File: src/rtl/seq_divider.sv
// -----------------------------------------------------------------------------
// seq_divider
//   Multi-cycle unsigned restoring divider. It captures an 8-bit dividend and a
//   4-bit divisor on an accepted start and produces one quotient bit per clock.
//   It returns quotient = floor(dividend/divisor) and
//   remainder = dividend mod divisor.
//
//   Handshake (valid/ready style):
//     - start is the request and is sampled on a rising clk edge.
//     - A start is accepted whenever busy is low (IDLE or DONE state).
//     - A start seen while busy is ignored, and the operands are not captured.
//     - done pulses for one cycle when quotient/remainder/div_by_zero are valid.
//     - The results then hold until the next accepted start.
//     - A start held high during the done cycle is accepted back-to-back.
//
// Ports:
//   clk          rising-edge clock
//   rst_n        asynchronous active-low reset
//   start        division request
//   dividend     DW-bit unsigned dividend, captured on accept
//   divisor      VW-bit unsigned divisor, captured on accept
//   busy         high while quotient bits are being produced
//   done         one-cycle result-valid pulse
//   div_by_zero  set with done when the captured divisor was 0
//   quotient     DW-bit unsigned quotient (all ones on divide by zero)
//   remainder    VW-bit unsigned remainder (0 on divide by zero)
// -----------------------------------------------------------------------------
module seq_divider #(
  parameter int DW = 8,
  parameter int VW = 4
) (
  input  logic          clk,
  input  logic          rst_n,
  input  logic          start,
  input  logic [DW-1:0] dividend,
  input  logic [VW-1:0] divisor,
  output logic          busy,
  output logic          done,
  output logic          div_by_zero,
  output logic [DW-1:0] quotient,
  output logic [VW-1:0] remainder
);

  localparam int CW = $clog2(DW + 1);

  typedef enum logic [1:0] {
    IDLE = 2'd0,
    CALC = 2'd1,
    DONE = 2'd2
  } state_t;

  state_t        state_q, state_d;
  // quo_q starts out holding the dividend. Each iteration shifts the dividend
  // MSB out into the partial remainder and shifts the new quotient bit in at
  // the LSB. After DW iterations it holds only quotient bits.
  logic [DW-1:0] quo_q, quo_d;
  logic [VW:0]   prem_q, prem_d;
  logic [VW-1:0] dvs_q, dvs_d;
  logic [CW-1:0] cnt_q, cnt_d;
  logic          dbz_q, dbz_d;

  logic          accept;
  logic [VW+1:0] shifted;
  logic [VW+1:0] trial;

  // A new operation may start from IDLE or straight out of DONE.
  assign accept = start && (state_q != CALC);

  // The partial remainder is always below the divisor between iterations, so
  // prem_q[VW] is 0. The shifted value therefore fits in VW+1 bits. The extra
  // top bit of trial is the borrow, which tells us the subtraction went
  // negative.
  assign shifted = {prem_q, quo_q[DW-1]};
  assign trial   = shifted - {2'b00, dvs_q};

  always_comb begin
    state_d = state_q;
    quo_d   = quo_q;
    prem_d  = prem_q;
    dvs_d   = dvs_q;
    cnt_d   = cnt_q;
    dbz_d   = dbz_q;

    if (accept) begin
      dvs_d = divisor;
      if (divisor == '0) begin
        state_d = DONE;
        quo_d   = '1;
        prem_d  = '0;
        cnt_d   = '0;
        dbz_d   = 1'b1;
      end else begin
        state_d = CALC;
        quo_d   = dividend;
        prem_d  = '0;
        cnt_d   = CW'(DW);
        dbz_d   = 1'b0;
      end
    end else begin
      unique case (state_q)
        IDLE: begin
          state_d = IDLE;
        end
        CALC: begin
          if (trial[VW+1]) begin
            // Negative: restore, i.e. keep the shifted value, quotient bit 0.
            prem_d = shifted[VW:0];
            quo_d  = {quo_q[DW-2:0], 1'b0};
          end else begin
            prem_d = trial[VW:0];
            quo_d  = {quo_q[DW-2:0], 1'b1};
          end
          cnt_d = cnt_q - CW'(1);
          if (cnt_q == CW'(1)) begin
            state_d = DONE;
          end
        end
        DONE: begin
          state_d = IDLE;
        end
        default: begin
          state_d = IDLE;
        end
      endcase
    end
  end

  always_ff @(posedge clk or negedge rst_n) begin
    if (!rst_n) begin
      state_q <= IDLE;
      quo_q   <= '0;
      prem_q  <= '0;
      dvs_q   <= '0;
      cnt_q   <= '0;
      dbz_q   <= 1'b0;
    end else begin
      state_q <= state_d;
      quo_q   <= quo_d;
      prem_q  <= prem_d;
      dvs_q   <= dvs_d;
      cnt_q   <= cnt_d;
      dbz_q   <= dbz_d;
    end
  end

  assign busy        = (state_q == CALC);
  assign done        = (state_q == DONE);
  assign div_by_zero = dbz_q;
  assign quotient    = quo_q;
  assign remainder   = prem_q[VW-1:0];

endmodule

File: config.mk
export PLATFORM = asap7
export DESIGN_NAME = seq_divider
export DESIGN_NICKNAME = d
export VERILOG_FILES = /design/src/rtl/seq_divider.sv
export SDC_FILE = /design/constraint.sdc
export NUM_CORES = 1
export LEC_CHECK = 0
export ABC_AREA = 1
export BUFFER_PORTS_ARGS = -buffer_cell BUFx2_ASAP7_75t_R
export CAP_MARGIN = 20
export CORE_MARGIN = 2
export CORE_UTILIZATION = 50
export CORNER = TC
export DETAILED_ROUTE_END_ITERATION = 10
export GPL_TIMING_DRIVEN = 0
export PLACE_DENSITY = 0.77
export SYNTH_ARGS = -nofsm -noshare
export SYNTH_HDL_FRONTEND = slang
export SYNTH_SLANG_ARGS = --single-unit
File: constraint.sdc
# times in ps, capacitances in fF
create_clock -name clk -period 635 [get_ports clk]
set_input_delay 31.75 -clock clk [delete_from_list [all_inputs] [get_ports clk]]
set_output_delay 31.75 -clock clk [all_outputs]
set_load 0.5 [all_outputs]
File: asap7_excerpts/config.mk
# Excerpt of asap7/config.mk
# The design's config.mk overrides what is set with ?=.
export DONT_USE_CELLS          = *x1p*_ASAP7* *xp*_ASAP7*
export DONT_USE_CELLS          += SDF* ICG*
export IO_PLACER_H             ?= M4
export IO_PLACER_V             ?= M5
export PLACE_DENSITY ?= 0.60
export MIN_ROUTING_LAYER       ?= M2
export MIN_CLK_ROUTING_LAYER   ?= M4
export MAX_ROUTING_LAYER       ?= M7
File: asap7_excerpts/tech.lef
# Excerpt of asap7/lef/asap7_tech_1x_201209.lef
LAYER M2
  TYPE ROUTING ;
  DIRECTION HORIZONTAL ;
  WIDTH 0.018 ;
  PITCH 0.045 0.036 ;
END M2
LAYER M3
  TYPE ROUTING ;
  DIRECTION VERTICAL ;
  PITCH 0.036 ;
  WIDTH 0.018 ;
END M3
LAYER M4
  TYPE ROUTING ;
  DIRECTION HORIZONTAL ;
  PITCH 0.048 ;
  WIDTH 0.024 ;
END M4
LAYER M5
  TYPE ROUTING ;
  DIRECTION VERTICAL ;
  PITCH 0.048 ;
  WIDTH 0.024 ;
END M5
LAYER M6
  TYPE ROUTING ;
  DIRECTION HORIZONTAL ;
  PITCH 0.064 ;
  WIDTH 0.032 ;
END M6
LAYER M7
  TYPE ROUTING ;
  DIRECTION VERTICAL ;
  PITCH 0.064 ;
  WIDTH 0.032 ;
  TYPE ROUTING ;
  DIRECTION VERTICAL ;
END M7
# Excerpt of asap7/lef/asap7sc7p5t_28_R_1x_220121a.lef
SITE asap7sc7p5t
  CLASS CORE ;
  SIZE 0.054 BY 0.270 ;
END asap7sc7p5t
File: asap7_excerpts/setRC.tcl
# Excerpt of asap7/setRC.tcl
# kohm/um and fF/um, for estimates until the routed wires are extracted.
set_layer_rc -layer M2 -resistance 4.62311E-02 -capacitance 1.84542E-01
set_layer_rc -layer M3 -resistance 3.63251E-02 -capacitance 1.53955E-01
set_layer_rc -layer M4 -resistance 2.03083E-02 -capacitance 1.89434E-01
set_layer_rc -layer M5 -resistance 1.93005E-02 -capacitance 1.71593E-01
set_layer_rc -layer M6 -resistance 1.18619E-02 -capacitance 1.76146E-01
set_layer_rc -layer M7 -resistance 1.25311E-02 -capacitance 1.47030E-01
set_wire_rc -signal -resistance 3.23151E-02 -capacitance 1.73323E-01
set_wire_rc -clock -resistance 5.13971E-02 -capacitance 1.44549E-01
File: asap7_excerpts/cells.lib
/* Parts of the Liberty data used for synthesis and timing (excerpt, values as in the source).
   Cells: for some kinds of gate, the type with the most instances after synthesis of run 1. Some
   cells of the worst setup path after synthesis of run 1 are included. Some of that path's arcs
   have their delay table, with only the index points near the path's slews and loads. Of an arc's
   conditions, only those that set its delay on the path are kept. Further tables are examples, with
   their first few index points only. Units and nominal conditions, the same in each file, are given
   once. Other cells, attributes and tables are omitted. */
/* asap7/lib/NLDM/asap7sc7p5t_INVBUF_RVT_TT_nldm_220122.lib.gz */
library (asap7sc7p5t_INVBUF_RVT_TT_nldm_211120) {
  delay_model : table_lookup;
  capacitive_load_unit (1,ff);
  leakage_power_unit : "1pW";
  time_unit : "1ps";
  voltage_unit : "1V";
  nom_temperature : 25;
  nom_voltage : 0.7;
  operating_conditions (PVT_0P7V_25C) {
    process : 1;
    temperature : 25;
    voltage : 0.7;
  }
  lu_table_template (delay_template_7x7_x1) {
    variable_1 : input_net_transition;
    variable_2 : total_output_net_capacitance;
  }
  cell (INVx1_ASAP7_75t_R) {
    area : 0.04374;
    leakage_power () {
      value : 51.1588;
    }
    pin (Y) {
      direction : output;
      function : "!A";
      timing () {
        related_pin : "A";
        timing_sense : negative_unate;
        timing_type : combinational;
        cell_fall (delay_template_7x7_x1) {
          index_1 ("40, 80");
          index_2 ("0.72, 1.44, 2.88, 5.76");
          values ( \
            "13.269, 17.8226, 24.5832, 35.049", \
            "17.3575, 23.7179, 33.1966, 47.1425" \
          );
        }
      }
    }
    pin (A) {
      direction : input;
      capacitance : 0.619928;
    }
  }
}
/* asap7/lib/NLDM/asap7sc7p5t_OA_RVT_TT_nldm_211120.lib.gz */
library (asap7sc7p5t_OA_RVT_TT_nldm_211120) {
  lu_table_template (delay_template_7x7_x1) {
    variable_1 : input_net_transition;
    variable_2 : total_output_net_capacitance;
  }
  power_lut_template (power_template_7x7_x1) {
    variable_1 : input_transition_time;
    variable_2 : total_output_net_capacitance;
  }
  cell (OAI21x1_ASAP7_75t_R) {
    area : 0.11664;
    leakage_power () {
      value : 140.085;
    }
    pin (Y) {
      direction : output;
      function : "(!A1 * !A2) + (!B)";
      timing () {
        related_pin : "A1";
        timing_sense : negative_unate;
        timing_type : combinational;
        cell_rise (delay_template_7x7_x1) {
          index_1 ("10, 20, 40");
          index_2 ("0.72, 1.44, 2.88");
          values ( \
            "11.8486, 14.727, 20.4185", \
            "14.9952, 18.023, 23.7343", \
            "19.4931, 23.4895, 30.292" \
          );
        }
      }
      internal_power () {
        related_pin : "B";
        when : "(!A1 * A2)";
        rise_power (power_template_7x7_x1) {
          index_1 ("5, 10");
          index_2 ("0.72, 1.44, 2.88");
          values ( \
            "0.340016, 0.343668, 0.349536", \
            "0.330112, 0.336726, 0.33913" \
          );
        }
      }
    }
    pin (A1) {
      direction : input;
      capacitance : 1.1124;
    }
    pin (A2) {
      direction : input;
      capacitance : 0.952497;
    }
    pin (B) {
      direction : input;
      capacitance : 1.25069;
    }
  }
}
/* asap7/lib/NLDM/asap7sc7p5t_SEQ_RVT_TT_nldm_220123.lib */
library (asap7sc7p5t_SEQ_RVT_TT_nldm_220123) {
  lu_table_template (delay_template_7x7) {
    variable_1 : input_net_transition;
    variable_2 : total_output_net_capacitance;
  }
  power_lut_template (passive_power_template_7x1) {
    variable_1 : input_transition_time;
  }
  cell (DFFASRHQNx1_ASAP7_75t_R) {
    area : 0.37908;
    leakage_power () {
      value : 288.555;
    }
    pin (QN) {
      direction : output;
      function : "IQN";
      timing () {
        related_pin : "CLK";
        timing_sense : non_unate;
        timing_type : rising_edge;
        cell_rise (delay_template_7x7) {
          index_1 ("5, 10");
          index_2 ("2.88, 5.76");
          values ( \
            "65.0016, 79.1087", \
            "66.7304, 80.8384" \
          );
        }
      }
    }
    pin (CLK) {
      direction : input;
      capacitance : 0.462899;
      internal_power () {
        when : "(!D * !RESETN * !SETN * !QN)";
        rise_power (passive_power_template_7x1) {
          index_1 ("5, 10, 20");
          values ( \
            "0.267014, 0.264108, 0.259228" \
          );
        }
      }
    }
    pin (D) {
      direction : input;
      capacitance : 0.561679;
    }
    pin (RESETN) {
      direction : input;
      capacitance : 0.73979;
    }
    pin (SETN) {
      direction : input;
      capacitance : 1.07945;
    }
    ff (IQN,IQNN) {
      clear : "!SETN";
      clocked_on : "CLK";
      next_state : "!D";
      preset : "!RESETN";
    }
  }
}
/* asap7/lib/NLDM/asap7sc7p5t_SIMPLE_RVT_TT_nldm_211120.lib.gz */
library (asap7sc7p5t_SIMPLE_RVT_TT_nldm_211120) {
  lu_table_template (delay_template_7x7_x1) {
    variable_1 : input_net_transition;
    variable_2 : total_output_net_capacitance;
  }
  cell (FAx1_ASAP7_75t_R) {
    area : 0.20412;
    pin (CON) {
      direction : output;
      function : "(!A * !B) + (!A * !CI) + (!B * !CI)";
      timing () {
        related_pin : "CI";
        timing_sense : negative_unate;
        timing_type : combinational;
        when : "(!A * B)";
        cell_rise (delay_template_7x7_x1) {
          index_1 ("10, 20");
          index_2 ("0.72, 1.44, 2.88");
          values ( \
            "20.0723, 25.8776, 37.3081", \
            "23.0903, 28.9828, 40.3977" \
          );
        }
      }
    }
    pin (SN) {
      direction : output;
      function : "(A * B * !CI) + (A * !B * CI) + (!A * B * CI) + (!A * !B * !CI)";
    }
    pin (A) {
      direction : input;
      capacitance : 1.82696;
    }
    pin (B) {
      direction : input;
      capacitance : 1.99671;
    }
    pin (CI) {
      direction : input;
      capacitance : 1.49446;
    }
  }
  cell (NAND2x1_ASAP7_75t_R) {
    area : 0.08748;
    leakage_power () {
      value : 91.2355;
    }
    pin (Y) {
      direction : output;
      function : "(!A) + (!B)";
      timing () {
        related_pin : "B";
        timing_sense : negative_unate;
        timing_type : combinational;
        cell_fall (delay_template_7x7_x1) {
          index_1 ("20, 40");
          index_2 ("0.72, 1.44");
          values ( \
            "10.2158, 13.1088", \
            "12.9037, 16.8992" \
          );
        }
      }
    }
    pin (A) {
      direction : input;
      capacitance : 0.990183;
    }
    pin (B) {
      direction : input;
      capacitance : 0.990331;
    }
  }
  cell (NOR2x1_ASAP7_75t_R) {
    area : 0.08748;
    leakage_power () {
      value : 82.0628;
    }
    pin (Y) {
      direction : output;
      function : "(!A * !B)";
    }
    pin (A) {
      direction : input;
      capacitance : 1.00136;
    }
    pin (B) {
      direction : input;
      capacitance : 1.01718;
    }
  }
  cell (OR2x2_ASAP7_75t_R) {
    area : 0.08748;
    pin (Y) {
      direction : output;
      function : "(A) + (B)";
      timing () {
        related_pin : "B";
        timing_sense : positive_unate;
        timing_type : combinational;
        cell_fall (delay_template_7x7_x1) {
          index_1 ("10, 20");
          index_2 ("1.44, 2.88");
          values ( \
            "24.0987, 27.5225", \
            "27.3217, 30.7461" \
          );
        }
      }
    }
    pin (A) {
      direction : input;
      capacitance : 0.506717;
    }
    pin (B) {
      direction : input;
      capacitance : 0.520764;
    }
  }
}
# Word-level counts from Yosys, hierarchy flattened
# Cells that the tools add are included.
[op_classes]
addsub = 2
eq_ne = 5
n_mux = 15
n_reduce_logical = 3
[ops]
columns = ["cell", "n"]
rows = [
  ["8-bit 2-to-1 mux", 3],
  ["5-bit 2-to-1 mux", 3],
  ["4-bit 2-to-1 mux", 3],
  ["2-bit 2-to-1 mux", 4],
  ["6-bit by 4-bit subtractor with 6-bit output", 1],
  ["4-bit by 1-bit == test with 1-bit output, second input constant", 1],
  ["4-bit zero test", 1],
  ["4-bit by 1-bit subtractor with 4-bit output, second input constant", 1],
  ["3-bit by 1-bit inequality test with 1-bit output, second input constant", 1],
  ["2-bit by 1-bit == test with 1-bit output, second input constant", 1],
  ["2-bit == test, second input constant", 1],
  ["1-bit 2-to-1 mux", 2],
  ["2-bit by 1-bit inequality test with 1-bit output, second input constant", 1],
  ["2-bit nonzero test", 1],
  ["1-bit logical AND", 1],
]
[totals]
in_bits = 15
register_bits = 24
out_inout_bits = 15
elab_cells = 31

# Depth between registers and ports, before layout
# Gate-level depths: netlist of run 1.
[depth]
ltp_word = 4
ltp_mapped = 11
depth_no_buf = 11

# Least setup slack after synthesis of run 1
# Ideal clock, no wire load.
[synth_path]
kind = "register to register"
from = "reg quo_q[7] (netlist: quotient[7])"
to = "reg prem_q[3]"
required_time_ps = 611.3
setup_slack_ps = 315.6
path_buffers = 0
arrival_time_ps = 295.7
stages_incl_launch_ff = 12
period_less_slack_ps = 319.4
setup_time_ps = 23.7
cell_sequence = "DFFASRHQNx1 > INVx1 > OR2x2 > FAx1 > INVx1 > NAND2x1 > NAND2x1 > OAI21x1 > NAND3x1 > NAND2x1 > NOR2x1 > OAI21x1"
[synth_between]
elab_chain_len = 4
[synth_rtl]
columns = ["item", "line", "rtl"]
rows = [
  ["start, declared", "56", "logic [DW-1:0] quo_q, quo_d;"],
  ["start signal, assigned", "138", "quo_q <= quo_d;"],
  ["6-bit by 4-bit subtractor with 6-bit output", "74", "assign trial = shifted - {2'b00, dvs_q};"],
  ["5-bit 2-to-1 mux", "105", "if (trial[VW+1]) begin"],
  ["5-bit 2-to-1 mux", "100", "unique case (state_q)"],
  ["5-bit 2-to-1 mux", "84", "if (accept) begin"],
  ["end signal, assigned", "139", "prem_q <= prem_d;"],
  ["end, declared", "57", "logic [VW:0] prem_q, prem_d;"],
]
# Every way passes these cells. The select of a mux whose other input is x is not followed.
# A chain may end at the register's enable or synchronous reset.

# Worst setup path in the final report of run 1
# Same ends and word-level chain as after synthesis.

# Cells and area after synthesis of run 1, for the excerpt's cell types
[synth_cell_usage]
columns = ["lib_cell", "n", "area_um2"]
rows = [
  ["INVx1", 32, 1.400],
  ["DFFASRHQNx1", 24, 9.098],
  ["OAI21x1", 14, 1.633],
  ["NAND2x1", 13, 1.137],
  ["NOR2x1", 11, 0.962],
  ["FAx1", 2, 0.408],
  ["OR2x2", 1, 0.087],
  ["types not in the excerpt (21)", 58, 6.255],
  ["all cells", 155, 20.981],
]

# Worst setup path after synthesis of run 1, arc by arc
# Ideal clock, no wire load.
[synth_launch]
kind = "register to register"
launch_clk_at_ps = 0.0
[synth_arcs]
columns = ["lib_cell", "pins", "edges", "input_slew_ps", "fanout", "load_fF", "arc_delay_ps", "out_arrival_ps"]
rows = [
  ["DFFASRHQNx1", "CLK->QN", "rise->rise", 0.0, 4, 3.14, 64.5, 64.5],
  ["INVx1", "A->Y", "rise->fall", 41.5, 2, 1.02, 15.3, 79.9],
  ["OR2x2", "B->Y", "fall->fall", 16.7, 1, 1.49, 26.4, 106.3],
  ["FAx1", "CI->CON", "fall->rise", 11.9, 2, 1.72, 28.7, 134.9],
  ["INVx1", "A->Y", "rise->fall", 52.9, 3, 3.46, 29.7, 164.6],
  ["NAND2x1", "B->Y", "fall->rise", 34.3, 1, 0.99, 18.1, 182.8],
  ["NAND2x1", "B->Y", "rise->fall", 26.6, 1, 0.95, 12.2, 194.9],
  ["OAI21x1", "A2->Y", "fall->rise", 13.9, 3, 3.57, 23.9, 218.9],
  ["NAND3x1", "A->Y", "rise->fall", 40.2, 3, 2.54, 21.5, 240.3],
  ["NAND2x1", "B->Y", "fall->rise", 27.6, 3, 2.93, 25.6, 265.9],
  ["NOR2x1", "B->Y", "rise->fall", 35.0, 1, 1.10, 16.5, 282.4],
  ["OAI21x1", "A1->Y", "fall->rise", 16.7, 1, 0.56, 13.3, 295.7],
]
[synth_capture]
arrival_time_ps = 295.7
required_time_ps = 611.3
setup_slack_ps = 315.6

==> flow_summary_export.csv, run 1 <==
group,metric,value,unit
outcome,status,"completed",
synthesis,syn_area,21.0,µm²
pwr,vdd_ir_drop_max,0.00344,V
min_path,min_path_type,"in2async",
timing,max_slew_margin,65.8,%
critical_path,startpoint_type,"flop",
synthesis,postSynthAreaPerCell,0.135,µm²
placement,port_buffers,29,
drt,firstDrtPassIters,4,
placement,place_inst,253,
timing,max_freq,2840,MHz
drt,routedLengthm2,145,µm
placement,gp_congestion,0.524,
cells_and_area,n_fill_cell,211,
synthesis,yosysWarnings,1,
timing,post-route-period-util,55.5,%
floorplan,initial_core_util,53.0,%
cts,cts_buffers,3,
synthesis,yosysSeqAreaShare,43.4,%
floorplan,die_area,110,µm²
cells_and_area,nets,240,
cells_and_area,stdcell_count,268,
cells_and_area,area_growth_syn_to_layout,27.0,%
synthesis,synth_top_area_share,43.4,%
critical_path,end_kind,"flop",
cells_and_area,antennaDiodeCount,0,
pwr,p_leak,16.6,nW
drt,drt-wirelength-per-cell,1.62,µm
drt,route.detailed.drc,0,
cts,cts_root_buf,"BUFx2",
floorplan,die_w,10.5,µm
cts,cts_setup_buffers,0,
pwr,power_density,11500,nW/µm²
critical_path,regToRegStartpoint,"quotient[7]$_DFFE_PN0P_",
synthesis,synth_cells,155,
timing,tightestPinTransition,110,ps
floorplan,rows,23,
floorplan,num_io_pins,30,
floorplan,fp.coreArea,39.6,µm²
critical_path,startpoint,"quotient[7]$_DFFE_PN0P_",
critical_path,critPathMaxFanout,4,
cts,insertion_delay,52,ps
synthesis,synth_cell_types,28,
synthesis,synth-seq-cells,24,
timing,hold_viol,0,
cts,cts_sinks,24,
timing,slew_viol_final,0,
critical_path,critPathArrivalTime,385,ps
cts,cts_tree,"done",
drt,wl_m4,53,µm
grt,grt_pass1_vias,1575,
drt,via_per_inst,5.97,
critical_path,reg2reg_to,"prem_q[3]$_DFFE_PN0P_",
drt,vias,1599,
cells_and_area,drive_gt1_share,32.0,%
timing,fin_setup_tns,0,ps
synthesis,yosys-top-cells-area,"DFFASRHQNx1, OAI21x1, INVx1, NAND2x1, NOR2x1",
timing,min_period,353,ps
grt,grt.overflow.total,0,
cts,htreeDepth,1,
critical_path,worstPathRequired,668,ps
timing,grt_setup_unrepaired,"false",
cts,cts.repair.resized,0,
cts,cts_buffer_depth,2,
cts,path_clk_slew,45,ps
run,drv_cap,0,
grt,grt_max_degree,25,
drt,wl_m3,220,µm
critical_path,r2r_cells,11,
cts,hold_buffers,11,
drt,drtIter0Drc,34,
synthesis,synth_largest_area_cell,"DFFASRHQNx1",
floorplan,die_h,10.5,µm
drt,detail-route-antenna-nets,0,
grt,grt_pass1_wl,717,µm
drt,wl,434,µm
grt,grt_use_total,4.92,%
pwr,power.total,306,µW
timing,whs,5.46,ps
placement,hpwl,333,µm
timing,setup_viol_count_final,0,
critical_path,r2r_setup_slack,282,ps
timing,skew,6.14,ps
critical_path,critPathKind,"reg2reg",
## worst max-delay path by stage
stage               cells past startpoint               endpoint
floorplan                              11  prem_q[3]$_DFFE_PN0P_
global placement                       11  prem_q[3]$_DFFE_PN0P_
detailed placement                     11  prem_q[3]$_DFFE_PN0P_
CTS                                    11  prem_q[3]$_DFFE_PN0P_
global route                           11  prem_q[3]$_DFFE_PN0P_
finish                                 11  prem_q[3]$_DFFE_PN0P_
## cell usage in the layout, fill, tap and decap left out, drive strengths merged, types with 5 or more instances in the layout
master	n
DFFASRHQN	24
OAI21	14
AO32	8
TIEHI	24
NOR2	14
BUF	51
NAND2	13
AO21	9
AOI21	5
INV	35
OA21	9
## cells in the mapped netlist (all sizes together)
library cell,number
AOI22,2
DFFASRHQN,24
XOR2,1
NOR2,14
OA21,9
OR2,1
AND3,2
OAI21,14
TIEHI,1
NAND3,2
AO21,9
AND2,1
NAND2,13
OR4,1
AOI21,5
INV,35
AO32,8
OR3,2
FA,2
BUF,7
AND4,1
XNOR2,1
## final cells by class
cell class	count	area, µm²	share of cell area, %
flip-flops and latches	24	9.10	34.2
multi-input cells	88	9.54	35.8
repair buffers	40	2.92	10.9
tie cells	24	1.05	3.94
well taps	46	1.34	5.04
inverters	35	1.63	6.13
plain buffers	7	0.671	2.52
clock buffers	4	0.394	1.48
## critical path, stage by stage (launching register included)
cell and delay, ps:
DFFASRHQNx1 81, INVx1 18, OR2x2 28, FAx1 30
INVx1 31, NAND2x1 20, NAND2x1 14, OAI21x1 26
NAND3x1 23, NAND2x1 29, NOR2x1 19, OAI21x1 14
## registers in the layout (all words and copies together) (netlist names)
name / count
div_by_zero: 1
dvs_q: 4
quotient: 8
state_q: 2
prem_q: 5
cnt_q: 4
## kinds of logic (layout without fill, tap and decap cells)
kind of cell,count (synthesis),in the layout,share of synthesized area (%)
AOI/OAI and AO/OA,47,47,24.6
adders and majority gates,2,2,1.95
DFF,24,24,43.4
other,1,24,0.208
xor gates and xnor gates,2,2,1.53
buffers and inverters,42,86,11.0
and+or+nand+nor,37,37,17.4
## where the power goes
group          leakage (nW)  switching (mW)  total [mW]  internal, mW
Clock                 0.443          0.0139      0.0241        0.0102
Combinational          11.9           0.103       0.188        0.0847
Sequential             4.19          0.0201      0.0943        0.0741
## per-layer routing
layer  vias to the layer above  global-route usage [%]  share of wire, %
M3                          94                    10.3                51
M6                           0                       0                 0
M4                          16                    2.99                12
M5                           0                    1.42               3.2
M7                           -                       0                 0
M1                         602                       -                 -
M2                         887                    9.18                33
## through the flow
stage | utilization [%] | cell area (µm²) | setup slack (ps)
3_5_place_dp | 64.3 | 25.4 | 289
6_report | 67.3 | 26.6 | 282
4_1_cts | 67.3 | 26.6 | 283
2_1_floorplan | - | 22.0 | 316
3_3_place_gp | 64.3 | 25.4 | 293
5_1_grt | 67.3 | 26.6 | 264
Power figures use the tool's default switching activity.
==> run 2, diff against run 1 <==
Clock period 635 ps to 330 ps, I/O delays scaled along.
==> flow_summary_export.csv, run 2 (synthesized netlist as in run 1, its figures left out) <==
group,metric,value,unit
critical_path,critPathMaxFanout,3,
drt,routedLengthm2,150,µm
floorplan,die_w,10.5,µm
cells_and_area,final_common_cell,"BUFx2",
floorplan,initial_core_util,53.0,%
critical_path,worstPathCellList,"INVx1 > OR2x2 > FAx1 > INVx1 > BUFx3 > AOI22x1 > AOI21x1 > OAI21x1 > NAND2x1 > NOR2x1 > OAI21x1",
critical_path,end_kind,"flop",
cts,cts_buffer_depth,2,
grt,grt_max_degree,25,
grt,grt_use_total,5.04,%
cts,cts_tree,"done",
drt,firstDrtPassIters,2,
critical_path,worstPathRequired,366,ps
timing,min_period,313,ps
cells_and_area,final_cell_mix,"BUFx2, INVx1, DFFASRHQNx1, TIEHIx1, OAI21x1",
timing,fin_setup_tns,0,ps
cells_and_area,drive_gt1_share,37.8,%
critical_path,startpoint,"quotient[7]$_DFFE_PN0P_",
timing,skew,5.04,ps
timing,post-route-period-util,94.9,%
min_path,min_path_type,"in2async",
critical_path,regToRegStartpoint,"quotient[7]$_DFFE_PN0P_",
cts,insertion_delay,50,ps
critical_path,crit_slowest_cell,"DFFASRHQNx1",
critical_path,startpoint_type,"flop",
cells_and_area,nets,259,
run,drv_cap,0,
timing,tightestPinTransition,109,ps
pwr,power_density,21800,nW/µm²
timing,setup_viol_count_final,0,
timing,hold_viol,0,
timing,max_freq,3190,MHz
critical_path,cp.buffers_inverters,3,
floorplan,die_h,10.5,µm
floorplan,die_area,110,µm²
cells_and_area,antennaDiodeCount,0,
pwr,p_leak,18.1,nW
floorplan,fp.coreArea,39.6,µm²
cts,cts_root_buf,"BUFx2",
critical_path,critPathMaxStageDelay,70,ps
floorplan,num_io_pins,30,
timing,max_slew_margin,65.8,%
drt,via_per_inst,5.87,
cts,path_clk_slew,43,ps
timing,grt_setup_unrepaired,"false",
placement,place_ws,-15.8,ps
placement,hpwl,333,µm
grt,grt_pass1_vias,1693,
grt,grt_pass1_wl,748,µm
critical_path,crit_family,"compound AO/OA/AOI/OAI gates",
cts,cts_sinks,24,
cells_and_area,largest_reg_flops,8,
critical_path,critPathArrivalTime,350,ps
cells_and_area,area_growth_syn_to_layout,34.2,%
drt,drtIter0Drc,16,
drt,vias,1684,
drt,route.detailed.drc,0,
grt,grt.overflow.total,0,
drt,wl_m4,52,µm
placement,gp_congestion,0.524,
floorplan,rows,23,
pwr,vdd_ir_drop_max,0.00679,V
drt,wl,450,µm
drt,drt-wirelength-per-cell,1.57,µm
outcome,status,"completed",
cts,cts_buffers,3,
cts,htreeDepth,1,
critical_path,critPathKind,"reg2reg",
drt,wl_m3,235,µm
placement,port_buffers,29,
timing,setup_ws,16.7,ps
timing,slew_viol_final,0,
drt,detail-route-antenna-nets,0,
run 2: cell types whose count changed in the layout (fill, tap and decap cells not counted), sizes merged:
cell,previous run,this run
BUF,51,70
run 2: layout make-up:
cell class              instances  area [µm²]
plain buffers                   7       0.671
clock buffers                   4       0.394
fillers                       205        11.4
inverters                      35        1.63
multi-input cells              88        9.59
flip-flops and latches         24        9.10
well taps                      46        1.34
tie cells                      24        1.05
repair buffers                 59        4.37
run 2: final timing paths:
| path | cells past startpoint | to | slack, ps |
|---|---|---|---|
| min | 3 | prem_q[2]$_DFFE_PN0P_ | 4 |
| max in group asynchronous | 3 | dvs_q[1]$_DFFE_PN0P_ | 295 |
| max reg2reg | 11 | prem_q[2]$_DFFE_PN0P_ | 17 |
| min reg2reg | 1 | cnt_q[3]$_DFFE_PN0P_ | 62 |
| min in group clk | 4 | cnt_q[1]$_DFFE_PN0P_ | 11 |
| max | 11 | prem_q[2]$_DFFE_PN0P_ | 17 |
run 2: worst min-delay path: cells and delay by family:
family                 cells  cell delay [ps]
buffers and inverters      3               79
run 2: metrics by stage:
step           total power, mW  cell area (µm²)  util [%]  hold WS [ps]  cells
2_1_floorplan            0.479             22.0         -         -4.66    178
3_3_place_gp             0.537             25.4      64.3          36.7    253
3_5_place_dp             0.544             25.4      64.3          37.7    253
4_1_cts                  0.606             28.0      70.8          7.75    286
5_1_grt                  0.639             28.2      71.1          5.32    287
6_report                 0.614             28.2      71.1          3.86    287
run 2: report_power, final:
group          internal (mW)  switching (mW)  total (mW)
Sequential             0.143          0.0362       0.179
Combinational          0.181           0.208       0.389
Clock                 0.0196          0.0264      0.0460
Total                  0.343           0.271       0.614
run 2: what timing repair did:
action	CTS	global route
gates resized for setup	0	1
endpoints found under the hold margin	37	0
setup buffers	4	1
pin swaps	0	4
hold buffers	25	0
endpoints found under the setup margin	4	2
run 2: layer usage:
layer  vias up  track usage, %  share of wire [%]
M2         931            9.12                 33
M1         640               -                  -
M5           0           0.825                2.7
M3          88            11.4                 52
M4          25            3.03                 12
M6           0               0                  0
M7           -               0                  0
